===== src/rtl/bus_pkg.sv =====
// Shared bus-side constants and helpers used by device FIFOs, the arbiter and benches.
package bus_pkg;

    localparam int unsigned PCKG_SZ_DEFAULT = 16;
    localparam int unsigned DROP_CNT_W      = 8;

    typedef logic [DROP_CNT_W-1:0] drop_cnt_t;

    // Width needed to hold an occupancy value in the range 0..d.
    function automatic int unsigned cnt_w(input int unsigned d);
        return $clog2(d + 1);
    endfunction

endpackage


===== src/rtl/bus_dev_fifo.sv =====
// Per-driver show-ahead packet FIFO feeding one slot of the shared bus.
// Head packet is always visible on D_pop while pndng is high; writes into a
// full queue are dropped and recorded in sticky overflow / saturating drop_cnt.
module bus_dev_fifo
    import bus_pkg::*;
#(
    parameter int unsigned pckg_sz = PCKG_SZ_DEFAULT,
    parameter int unsigned depth   = 8
) (
    input  logic                       clk,
    input  logic                       reset,
    input  logic                       wr_en,
    input  logic [pckg_sz-1:0]         wr_data,
    output logic                       full,
    output logic                       pndng,
    output logic [pckg_sz-1:0]         D_pop,
    input  logic                       pop,
    output logic [cnt_w(depth)-1:0]    count,
    output logic                       overflow,
    output logic [DROP_CNT_W-1:0]      drop_cnt
);

    localparam int unsigned CW = cnt_w(depth);
    localparam int unsigned PW = (depth > 1) ? $clog2(depth) : 1;
    localparam logic [CW-1:0] DEPTH_C = CW'(depth);
    localparam logic [PW-1:0] LAST_C  = PW'(depth - 1);

    logic [pckg_sz-1:0] mem [depth];
    logic [PW-1:0]      wr_ptr;
    logic [PW-1:0]      rd_ptr;
    logic [1:0]         rst_sync;
    logic               rst_int_n;
    logic               is_empty;
    logic               is_full;
    logic               do_pop;
    logic               do_wr;
    logic               do_drop;

    // Reset asserts immediately, release is taken through two flops.
    always_ff @(posedge clk or negedge reset) begin
        if (!reset) begin
            rst_sync <= '0;
        end else begin
            rst_sync <= {rst_sync[0], 1'b1};
        end
    end

    assign rst_int_n = rst_sync[1];

    // Accept / drop decisions for this cycle.
    always_comb begin
        is_empty = (count == '0);
        is_full  = (count == DEPTH_C);
        do_pop   = pop && !is_empty;
        // A pop while full frees the slot the simultaneous write lands in.
        do_wr    = wr_en && (!is_full || pop);
        do_drop  = wr_en && is_full && !pop;
    end

    // Pointer, occupancy and drop-tracking state.
    always_ff @(posedge clk or negedge rst_int_n) begin
        if (!rst_int_n) begin
            wr_ptr   <= '0;
            rd_ptr   <= '0;
            count    <= '0;
            overflow <= 1'b0;
            drop_cnt <= '0;
        end else begin
            if (do_wr) begin
                wr_ptr <= (wr_ptr == LAST_C) ? '0 : wr_ptr + PW'(1);
            end
            if (do_pop) begin
                rd_ptr <= (rd_ptr == LAST_C) ? '0 : rd_ptr + PW'(1);
            end
            case ({do_wr, do_pop})
                2'b10:   count <= count + CW'(1);
                2'b01:   count <= count - CW'(1);
                default: count <= count;
            endcase
            if (do_drop) begin
                overflow <= 1'b1;
                if (drop_cnt != '1) begin
                    drop_cnt <= drop_cnt + DROP_CNT_W'(1);
                end
            end
        end
    end

    // Packet storage; contents are not reset, only guarded by count.
    always_ff @(posedge clk) begin
        if (do_wr) begin
            mem[wr_ptr] <= wr_data;
        end
    end

    // Status and show-ahead head packet, forced to zero when empty.
    always_comb begin
        full  = is_full;
        pndng = !is_empty;
        D_pop = pndng ? mem[rd_ptr] : '0;
    end

endmodule


===== config.mk =====
export PLATFORM = asap7
export DESIGN_NAME = bus_dev_fifo
export DESIGN_NICKNAME = d
export VERILOG_FILES = /design/src/rtl/bus_pkg.sv /design/src/rtl/bus_dev_fifo.sv
export SDC_FILE = /design/constraint.sdc
export NUM_CORES = 1
export LEC_CHECK = 0
export BUFFER_PORTS_ARGS = -buffer_cell BUFx2_ASAP7_75t_R
export CORE_ASPECT_RATIO = 0.5
export CORE_MARGIN = 0.75
export CORE_UTILIZATION = 61
export CORNER = TC
export DETAILED_ROUTE_END_ITERATION = 8
export PLACE_DENSITY = 0.82
export SLEW_MARGIN = 25
export SYNTH_ARGS = -nofsm -noshare
export SYNTH_HDL_FRONTEND = slang
export SYNTH_SLANG_ARGS = --single-unit

===== constraint.sdc =====
# times in ps, capacitances in fF
create_clock -name clk -period 400 [get_ports clk]
set_clock_uncertainty 15 [all_clocks]
set_input_delay 20 -clock clk [delete_from_list [all_inputs] [get_ports clk]]
set_output_delay 20 -clock clk [all_outputs]
set_load 0.5 [all_outputs]

==> results of run 1 <==
kinds of logic (layout without fill, tap and decap cells):
| group | Yosys count | in the layout | synth area share [%] |
|---|---|---|---|
| flip-flops | 149 | 149 | 40.3 |
| buffers and inverters | 228 | 309 | 12.9 |
| AND/OR/NAND/NOR | 300 | 300 | 25.8 |
| adder cells (fa/ha/maj) | 1 | 1 | 0.182 |
| XOR/XNOR | 9 | 9 | 1.30 |
| other | 1 | 22 | 0.0389 |
| AO/OA/AOI/OAI | 206 | 206 | 19.6 |
tightest hold or removal path, cell delays in order:
cell and delay (ps):
BUFx2 15, BUFx2 18, BUFx2 26, AND4x1 20, AO21x1 17
report_power, final:
part / total [µW] / internal (µW) / switching [µW] / leakage (µW)
clock network: 428 / 233 / 195 / 0.00759
logic: 1140 / 597 / 544 / 0.0631
registers: 893 / 783 / 110 / 0.0330
routing by layer:
layer	up-vias	track usage, %
M7	-	0
M4	65	3.79
M1	3272	-
M2	4558	34.5
M6	0	0
M3	815	25.3
M5	2	2.38
worst paths after layout:
kind | start | to | slack [ps] | depth (start not counted)
max in group asynchronous | rst_sync[1]$_DFF_PN0_ | drop_cnt[0]$_DFFE_PN0P_ | 270 | 1
worst min register to register | rst_sync[0]$_DFF_PN0_ | rst_sync[1]$_DFF_PN0_ | 33 | 1
worst min-delay path | wr_data[10] | mem[2][10]$_DFFE_PP_ | 2 | 5
min in group asynchronous | reset | rst_sync[1]$_DFF_PN0_ | 16 | 8
worst max register to register | count[3]$_DFFE_PN0P_ | count[2]$_DFFE_PN0P_ | 36 | 7
worst max-delay path | rd_ptr[1]$_DFFE_PN0P_ | D_pop[4] | 10 | 5
layout make-up:
cell class / instances / area, µm² / share of cell area [%]
tap: 70 / 2.04 / 1.65
clock buffer: 22 / 4.27 / 3.45
tie: 22 / 0.962 / 0.778
clock inverter: 10 / 1.25 / 1.01
sequential: 149 / 45.3 / 36.6
timing repair buffer: 126 / 10.6 / 8.54
multi-input combinational: 516 / 52.6 / 42.5
inverter: 151 / 6.72 / 5.44
flip-flops by register name, indices dropped and copies added (netlist names):
name,count
rst_sync,2
mem,128
wr_ptr,3
drop_cnt,8
overflow,1
count,4
rd_ptr,3
per-stage QoR:
| stage | instances | total power, µW | utilization [%] | instance area (µm²) | worst slack (ps) |
|---|---|---|---|---|---|
| 6_report | 1066 | 2460 | 68.3 | 124 | 10.0 |
| 5_1_grt | 1066 | 2540 | 68.3 | 124 | 2.11 |
| 4_1_cts | 1062 | 2450 | 67.8 | 123 | 4.63 |
| 3_5_place_dp | 969 | 2020 | 62.3 | 113 | 45.0 |
| 3_3_place_gp | 969 | 2010 | 62.3 | 113 | 57.8 |
| 2_1_floorplan | 915 | 1850 | - | 113 | 64.5 |
cells in the final DEF, fill, tap and decap left out, types with 3 or more instances in the layout:
cell type    instances
INVx1              145
AND4x1             129
DFFHQNx1           128
BUFx2              112
AO21x2              96
NAND2x1             69
OA211x2             66
OR3x1               37
AO21x1              32
AND3x1              26
TIEHIx1             22
DFFASRHQNx1         21
BUFx10              16
BUFx3               10
OR5x2                8
OR4x1                8
AND2x2               7
XNOR2x2              7
NOR2x1               5
AOI21x1              5
INVx3                4
INVx2                4
INVx5                4
BUFx4f               4
OR2x2                3
AND5x1               3
INVx6                3
BUFx24               3
repair_timing:
| action | CTS | global route |
|---|---|---|
| hold buffers | 61 | 2 |
| setup endpoints to repair | 0 | 11 |
| gates resized for setup | 0 | 2 |
| hold endpoints to repair | 137 | 5 |
==> results.md, run 1 <==
- Outcome: finished, final reports clean
- Crit share post-route: 97.5%
- Drt first pass iters: 4
- Die area: 230 µm²
- Detailed placement HPWL: 1380 µm
- Synth Warn #: 1
- Io pins: 51
- Cell family with most CP delay: compound AO/OA/AOI/OAI gates
- M3 routed WL: 1170 µm
- Most used DFF post-synth: DFFHQNx1
- Chip height: 11.1 µm
- CTS Buf Count: 17
- Distinct cell type count after synthesis: 39
- Drt via density: 8.17
- Crit path time final: 390 ps
- CP Launch Type: register
- Drt total wl: 2550 µm
- Commonest cells in the netlist: 147 x INVx1, 129 x AND4x1, 128 x DFFHQNx1
- Final ANT Viol Nets: 0
- Setup TNS: 0 ps
- Leakage: 0.104 µW
- Yosys top cell area share: 33.2%
- Buf+Inv Stages, Crit Path: 2
- Number of global-route vias before repair: 7809
- Synthesized cell area: 112 µm²
- Antenna diodes: 0
- Final hold viol count: 0
- CP Capture Type: output port
- Tot GR Track Use: 13.5%
- Die W: 20.7 µm
- Mean post-synth cell area: 0.126 µm²
- CP required: 365 ps
- First-pass GRT wire length: 3930 µm
- Relative slew margins: 32.4%
- GPL Wtd Cong: 0.541
- Most common cell in the synthesized netlist: INVx1
- Final nets: 1004
- Setup violations, final: 0
- DRC: 0
- Vias: 8712
- Yosys top cell by area: DFFHQNx1
- Power per cell area: 19900 nW/µm²
- Fin. max-slew vios: 0
- Worst-path clk slew: 17 ps
- Starting Density: 62.0%
- CTS max path bufs: 2
- Fmax: 2560 MHz
- Syn Inst Count: 894
- Sequential share of the synthesized area: 40.3%
- Post-CTS setup buffers: 0
- Fraction of registers with async set/reset: 14.1%
- Highest routing layer actually used: M6
- FP Rows: 35
- Max VDD drop: 9.37 mV
- CTS tree: built
- Area growth from synthesis to layout: 10.0%
- CP max stage delay: 65 ps
- Crit path cell chain: BUFx3 -> OA211x2 -> OR3x1 -> OA211x2 -> BUFx2
- Filler cell count: 933
- H-tree depth: 4
- Wl on M2: 915 µm
- CORE AREA: 181 µm²
- Crit path max fanout: 34
- RSZ-0062 raised after global routing: false
- Clk root buf: BUFx4
- Crit path DAT: 355 ps
- Worst Hold Class: input port to register
- M4 WL: 415 µm
- Max cap viols: 0
- Largest net degree at the start of global routing: 135
- Kind of critical path: register to output port
- Port Buffer Count: 50
- Total grt overflow: 0
- Fraction of layout cells with a size suffix above 1: 35.8%
- FF+latch count, synth: 149
- Clk sink count: 149
- WL/cell: 2.39 µm
- Most frequent CP cell: OA211x2
- Hold WS: 2.08 ps
- Top cells by area, synth: DFFHQNx1 33%, AND4x1 12%, AO21x2 8.7%, DFFASRHQNx1 7.1%, OA211x2 6.9%
- Worst skew pair latency: 85 ps
- Initial DRC Count: 249
- Slew @ Worst Pin: 216 ps
- CP max stage cell: DFFASRHQNx1
(Power assumes the default switching activity.)
==> run 2: changes to the inputs <==
RECOVER_POWER = 100   (was not set)
==> results.md, run 2 (same netlist as run 1, synthesis figures left out) <==
- WL/cell: 2.40 µm
- Fmax: 2560 MHz
- DRC: 0
- Fin area: 124 µm²
- CORE AREA: 181 µm²
- Pint: 1610 µW
- FP Rows: 35
- Final nets: 1004
- Detailed placement HPWL: 1380 µm
- Drt total wl: 2550 µm
- GPL Wtd Cong: 0.541
- Reg with most FFs: mem
- Filler cell count: 937
- Crit path DAT: 355 ps
- Die area: 230 µm²
- Area growth from synthesis to layout: 9.91%
- Kind of critical path: register to output port
- CTS max path bufs: 2
- R2R Setup Slk: 19 ps
- Fin. max-slew vios: 0
- Most frequent cells in the layout: 146 x INVx1, 130 x AND4x1, 128 x DFFHQNx1, 113 x BUFx2, 96 x AO21x2
- CTS Buf Count: 17
- Max cap viols: 0
- CP Capture Type: output port
- Clk root buf: BUFx4
- Leakage: 0.103 µW
- Antenna diodes: 0
- Crit share post-route: 97.5%
- Outcome: finished, final reports clean
- Io pins: 51
- Relative slew margins: 24.0%
- CTS tree: built
- Reg2reg end: mem[4][14]$_DFFE_PP_
- Sw frac: 34.5%
- Comb pwr share: 46.3%
- Drt first pass iters: 4
- Power per cell area: 19900 nW/µm²
- First-pass GRT wire length: 3930 µm
- Chip height: 11.1 µm
- Fraction of layout cells with a size suffix above 1: 35.0%
- Final hold viol count: 0
- Total grt overflow: 0
- Setup TNS: 0 ps
- Clk sink count: 149
- Starting Density: 62.0%
- Number of global-route vias before repair: 7809
- CP Launch Type: register
- Worst skew pair latency: 85 ps
- CP required: 365 ps
- Worst Hold Class: input port to register
- Drt via density: 8.17
- Part of the power in registers: 36.3%
- Crit path max fanout: 131
- Area post-placement: 113 µm²
- H-tree depth: 4
- RSZ-0062 raised after global routing: false
- Worst-path clk slew: 18 ps
- CP endpoint: D_pop[10]
- Slew @ Worst Pin: 243 ps
- Max reg flops: 128
- Commonest non-fill, non-tap cell in the layout: INVx1
- Clock Power Share: 17.4%
- Reg-to-reg startpoint: count[0]$_DFFE_PN0P_
- Top Registers: mem: 128 flops, drop_cnt: 8 flops, count: 4 flops
- Port Buffer Count: 50
- Largest net degree at the start of global routing: 135
- Max VDD drop: 8.23 mV
- Initial DRC Count: 254
- Tot GR Track Use: 13.5%
- Post-CTS setup buffers: 0
- Crit path time final: 390 ps
- Vias: 8708
- Sw power: 849 µW
- Die W: 20.7 µm
- R2r worst-path depth: 7
- Final ANT Viol Nets: 0
- Worst setup path start: rd_ptr[0]$_DFFE_PN0P_
- Setup violations, final: 0
-- run 2: cell count changes in the layout (fill, tap and decap cells not counted) --
cell and delta:
AND4x2 -1, OR5x1 +6, BUFx3 -1, INVx1 +1, BUFx2 +1, AND4x1 +1
INVx3 -1, OR5x2 -6
-- run 2: what timing repair did --
item | CTS | global route
gates resized for setup | 0 | 2
endpoints found under the setup margin | 0 | 11
hold buffers | 61 | 2
hold endpoints to repair | 137 | 5
-- run 2: layout make-up --
cell class	instances	area [µm²]	share of cell area [%]
multi-input cells	516	52.5	42.5
flip-flops and latches	149	45.3	36.7
repair buffers	126	10.5	8.53
inverters	151	6.69	5.42
clock buffers	22	4.27	3.46
well taps	70	2.04	1.65
clock inverters	10	1.25	1.02
tie cells	22	0.962	0.779
-- run 2: layer usage --
layer / up-vias / track usage [%] / wire length, µm
M1: 3272 / - / -
M2: 4626 / 34.5 / 954
M3: 754 / 25.3 / 1170
M4: 56 / 3.79 / 387
M5: 0 / 2.38 / 39
M6: 0 / 0 / 0
M7: - / 0 / 0
-- run 2: how the worst min path moves through the flow --
stage,slack (ps),to,start,depth (start not counted)
after floorplan,-16,rst_sync[0]$_DFF_PN0_,reset,0
after global placement,-3,rst_sync[0]$_DFF_PN0_,reset,1
after detailed placement,-3,rst_sync[0]$_DFF_PN0_,reset,1
after CTS,0.3,mem[2][10]$_DFFE_PP_,wr_data[10],5
after global routing,0.02,mem[2][10]$_DFFE_PP_,wr_data[10],5
final,2,mem[2][10]$_DFFE_PP_,wr_data[10],5
-- run 2: power by group through the flow --
stage / Clock [µW] / Combinational [µW] / Sequential [µW]
finish: 429 / 1140 / 893
global placement: 0 / 1100 / 906
detailed placement: 0 / 1110 / 909
CTS: 427 / 1130 / 894
global route: 442 / 1190 / 904
floorplan: 0 / 955 / 894
-- run 2: stage by stage --
step	worst slack, ps	util [%]	total power (µW)	hold WS [ps]	cells
5_1_grt	2.11	68.2	2530	0.0160	1066
2_1_floorplan	64.5	-	1850	-16.2	915
3_3_place_gp	57.8	62.3	2010	-2.75	969
6_report	9.89	68.2	2460	1.96	1066
4_1_cts	4.63	67.8	2450	0.291	1062
3_5_place_dp	45.0	62.3	2020	-2.68	969
-- run 2: critical path, stage by stage, from the launching register on --
cell and delay [ps]:
DFFASRHQNx1 68, BUFx24 49, OA211x2 56, OR3x1 32, AND3x1 19, BUFx2 18
==> run 3: changes to the inputs <==
==> constraint.sdc (replaced) <==
# times in ps, capacitances in fF
create_clock -name clk -period 400 [get_ports clk]
set_clock_uncertainty 15 [all_clocks]
set_input_delay 40 -clock clk [delete_from_list [all_inputs] [get_ports clk]]
set_output_delay 40 -clock clk [all_outputs]
set_load 0.5 [all_outputs]
==> results.md, run 3 (same netlist as run 1, synthesis figures left out) <==
- Power per cell area: 20800 nW/µm²
- Crit path DAT: 339 ps
- Hold Path Origin: wr_data[3]
- Fmax: 2530 MHz
- Crit path time final: 394 ps
- FP Rows: 35
- Reg2reg end: mem[4][9]$_DFFE_PP_
- Final nets: 981
- Max cap viols: 0
- CORE AREA: 181 µm²
- DRC: 0
- GPL Wtd Cong: 0.559
- Detailed placement HPWL: 1370 µm
- Cell family with most CP delay: buffers and inverters
- CTS max path bufs: 2
- Setup violations, final: 0
- Antenna diodes: 0
- Starting Density: 62.0%
- Slew @ Worst Pin: 251 ps
- Clk root buf: BUFx4
- Vias: 8741
- Total Power: 2580 µW
- CP Capture Type: output port
- Outcome: finished, final reports clean
- Drt first pass iters: 4
- Crit path cell chain: BUFx3 -> BUFx5 -> NAND2x1 -> OA211x2 -> OR3x1 -> AND3x1 -> BUFx2
- Reg with most FFs: mem
- Drt total wl: 2600 µm
- Crit path depth: 7
- Drt via density: 8.38
- Number of global-route vias before repair: 7588
- Most frequent cells in the layout: 146 x INVx1, 129 x AND4x1, 128 x DFFHQNx1, 96 x AO21x2, 78 x BUFx2
- Clk sink count: 149
- Crit share post-route: 98.6%
- Worst skew pair latency: 86 ps
- R2r worst-path depth: 6
- Final ANT Viol Nets: 0
- CP max stage delay: 64 ps
- Crit path max fanout: 27
- Finished Layout Cells: 1043
- CTS Buf Count: 17
- Hold path endpoint: mem[1][3]$_DFFE_PP_
- H-tree depth: 4
- Leakage: 0.105 µW
- Hold path depth: 4
- Die area: 230 µm²
- CP required: 345 ps
- Setup WS post-layout: 5.51 ps
- First-pass GRT wire length: 3850 µm
- Inst Count DP: 970
- Total grt overflow: 0
- Top Registers: mem: 128 flops, drop_cnt: 8 flops, count: 4 flops
- Fin area: 124 µm²
- Io pins: 51
- Max VDD drop: 7.18 mV
- Max reg flops: 128
- Area post-placement: 113 µm²
- Port Buffer Count: 50
- Initial DRC Count: 324
- Final hold viol count: 0
- WL/cell: 2.49 µm
- CTS tree: built
- Largest net degree at the start of global routing: 137
- Kind of critical path: register to output port
- CP Launch Type: register
- Worst Hold Class: input port to register
- Chip height: 11.1 µm
- R2R Setup Slk: 13 ps
- CP max stage cell: DFFASRHQNx1
- Area growth from synthesis to layout: 10.4%
- Fraction of layout cells with a size suffix above 1: 34.4%
- Reg-to-reg startpoint: count[0]$_DFFE_PN0P_
- Relative slew margins: 21.6%
- Die W: 20.7 µm
- Buf+Inv Stages, Crit Path: 3
- Placement Setup Slack: 44.8 ps
- Fin. max-slew vios: 0
- Commonest non-fill, non-tap cell in the layout: INVx1
- Tot GR Track Use: 13.2%
- Worst-path clk slew: 18 ps
run 3: cell count changes in the layout (fill, tap and decap cells not counted), sizes merged:
cell / previous run / this run
BUF: 148 / 127
INV: 160 / 158
run 3: power by group:
| part | internal [µW] | switching [µW] | leakage (µW) |
|---|---|---|---|
| clock network | 286 | 196 | 0.00896 |
| logic | 646 | 563 | 0.0628 |
| registers | 784 | 108 | 0.0330 |
run 3: metal layers:
layer | wire (µm) | vias to the layer above | track usage, %
M7 | 0 | - | 0
M6 | 1 | 0 | 0
M5 | 44 | 2 | 2.69
M4 | 424 | 69 | 3.43
M3 | 1240 | 855 | 25.9
M2 | 890 | 4590 | 32.2
M1 | - | 3225 | -
run 3: stage by stage:
| stage | util [%] | setup TNS (ps) | hold slack (ps) |
|---|---|---|---|
| after floorplan | - | 0 | 3.84 |
| after global placement | 62.3 | 0 | 17.3 |
| after detailed placement | 62.3 | 0 | 17.3 |
| after CTS | 66.8 | 0 | 0.370 |
| after global routing | 68.5 | -12.5 | 0.227 |
| final | 68.5 | 0 | 2.42 |
run 3: worst max path at each step:
stage	to	slack (ps)	start
2_1_floorplan	count[2]$_DFFE_PN0P_	65	count[0]$_DFFE_PN0P_
6_report	D_pop[1]	6	rd_ptr[0]$_DFFE_PN0P_
5_1_grt	D_pop[15]	-3	rd_ptr[0]$_DFFE_PN0P_
4_1_cts	D_pop[4]	0.9	rd_ptr[1]$_DFFE_PN0P_
3_3_place_gp	count[2]$_DFFE_PN0P_	57	count[3]$_DFFE_PN0P_
3_5_place_dp	count[2]$_DFFE_PN0P_	45	count[3]$_DFFE_PN0P_
run 3: what timing repair did:
action,CTS,global route
setup buffers,1,7
gates resized for setup,4,19
hold endpoints to repair,128,8
pin swaps,0,2
hold buffers,23,4
cloned,0,4
setup endpoints to repair,11,13
run 3: cell type report:
cell class	instances	area [µm²]
Inverter	151	6.71
Sequential cell	149	45.3
Timing Repair Buffer	103	10.1
Tie cell	22	0.962
Clock buffer	24	5.23
Fill cell	904	57.1
Tap cell	70	2.04
Clock inverter	8	1.05
Multi-Input combinational cell	516	52.6
run 3: tightest hold or removal path, delay by kind of cell:
kind            cells  cell delay [ps]
buf+inv             2               40
compound gates      1               17
simple gates        1               20
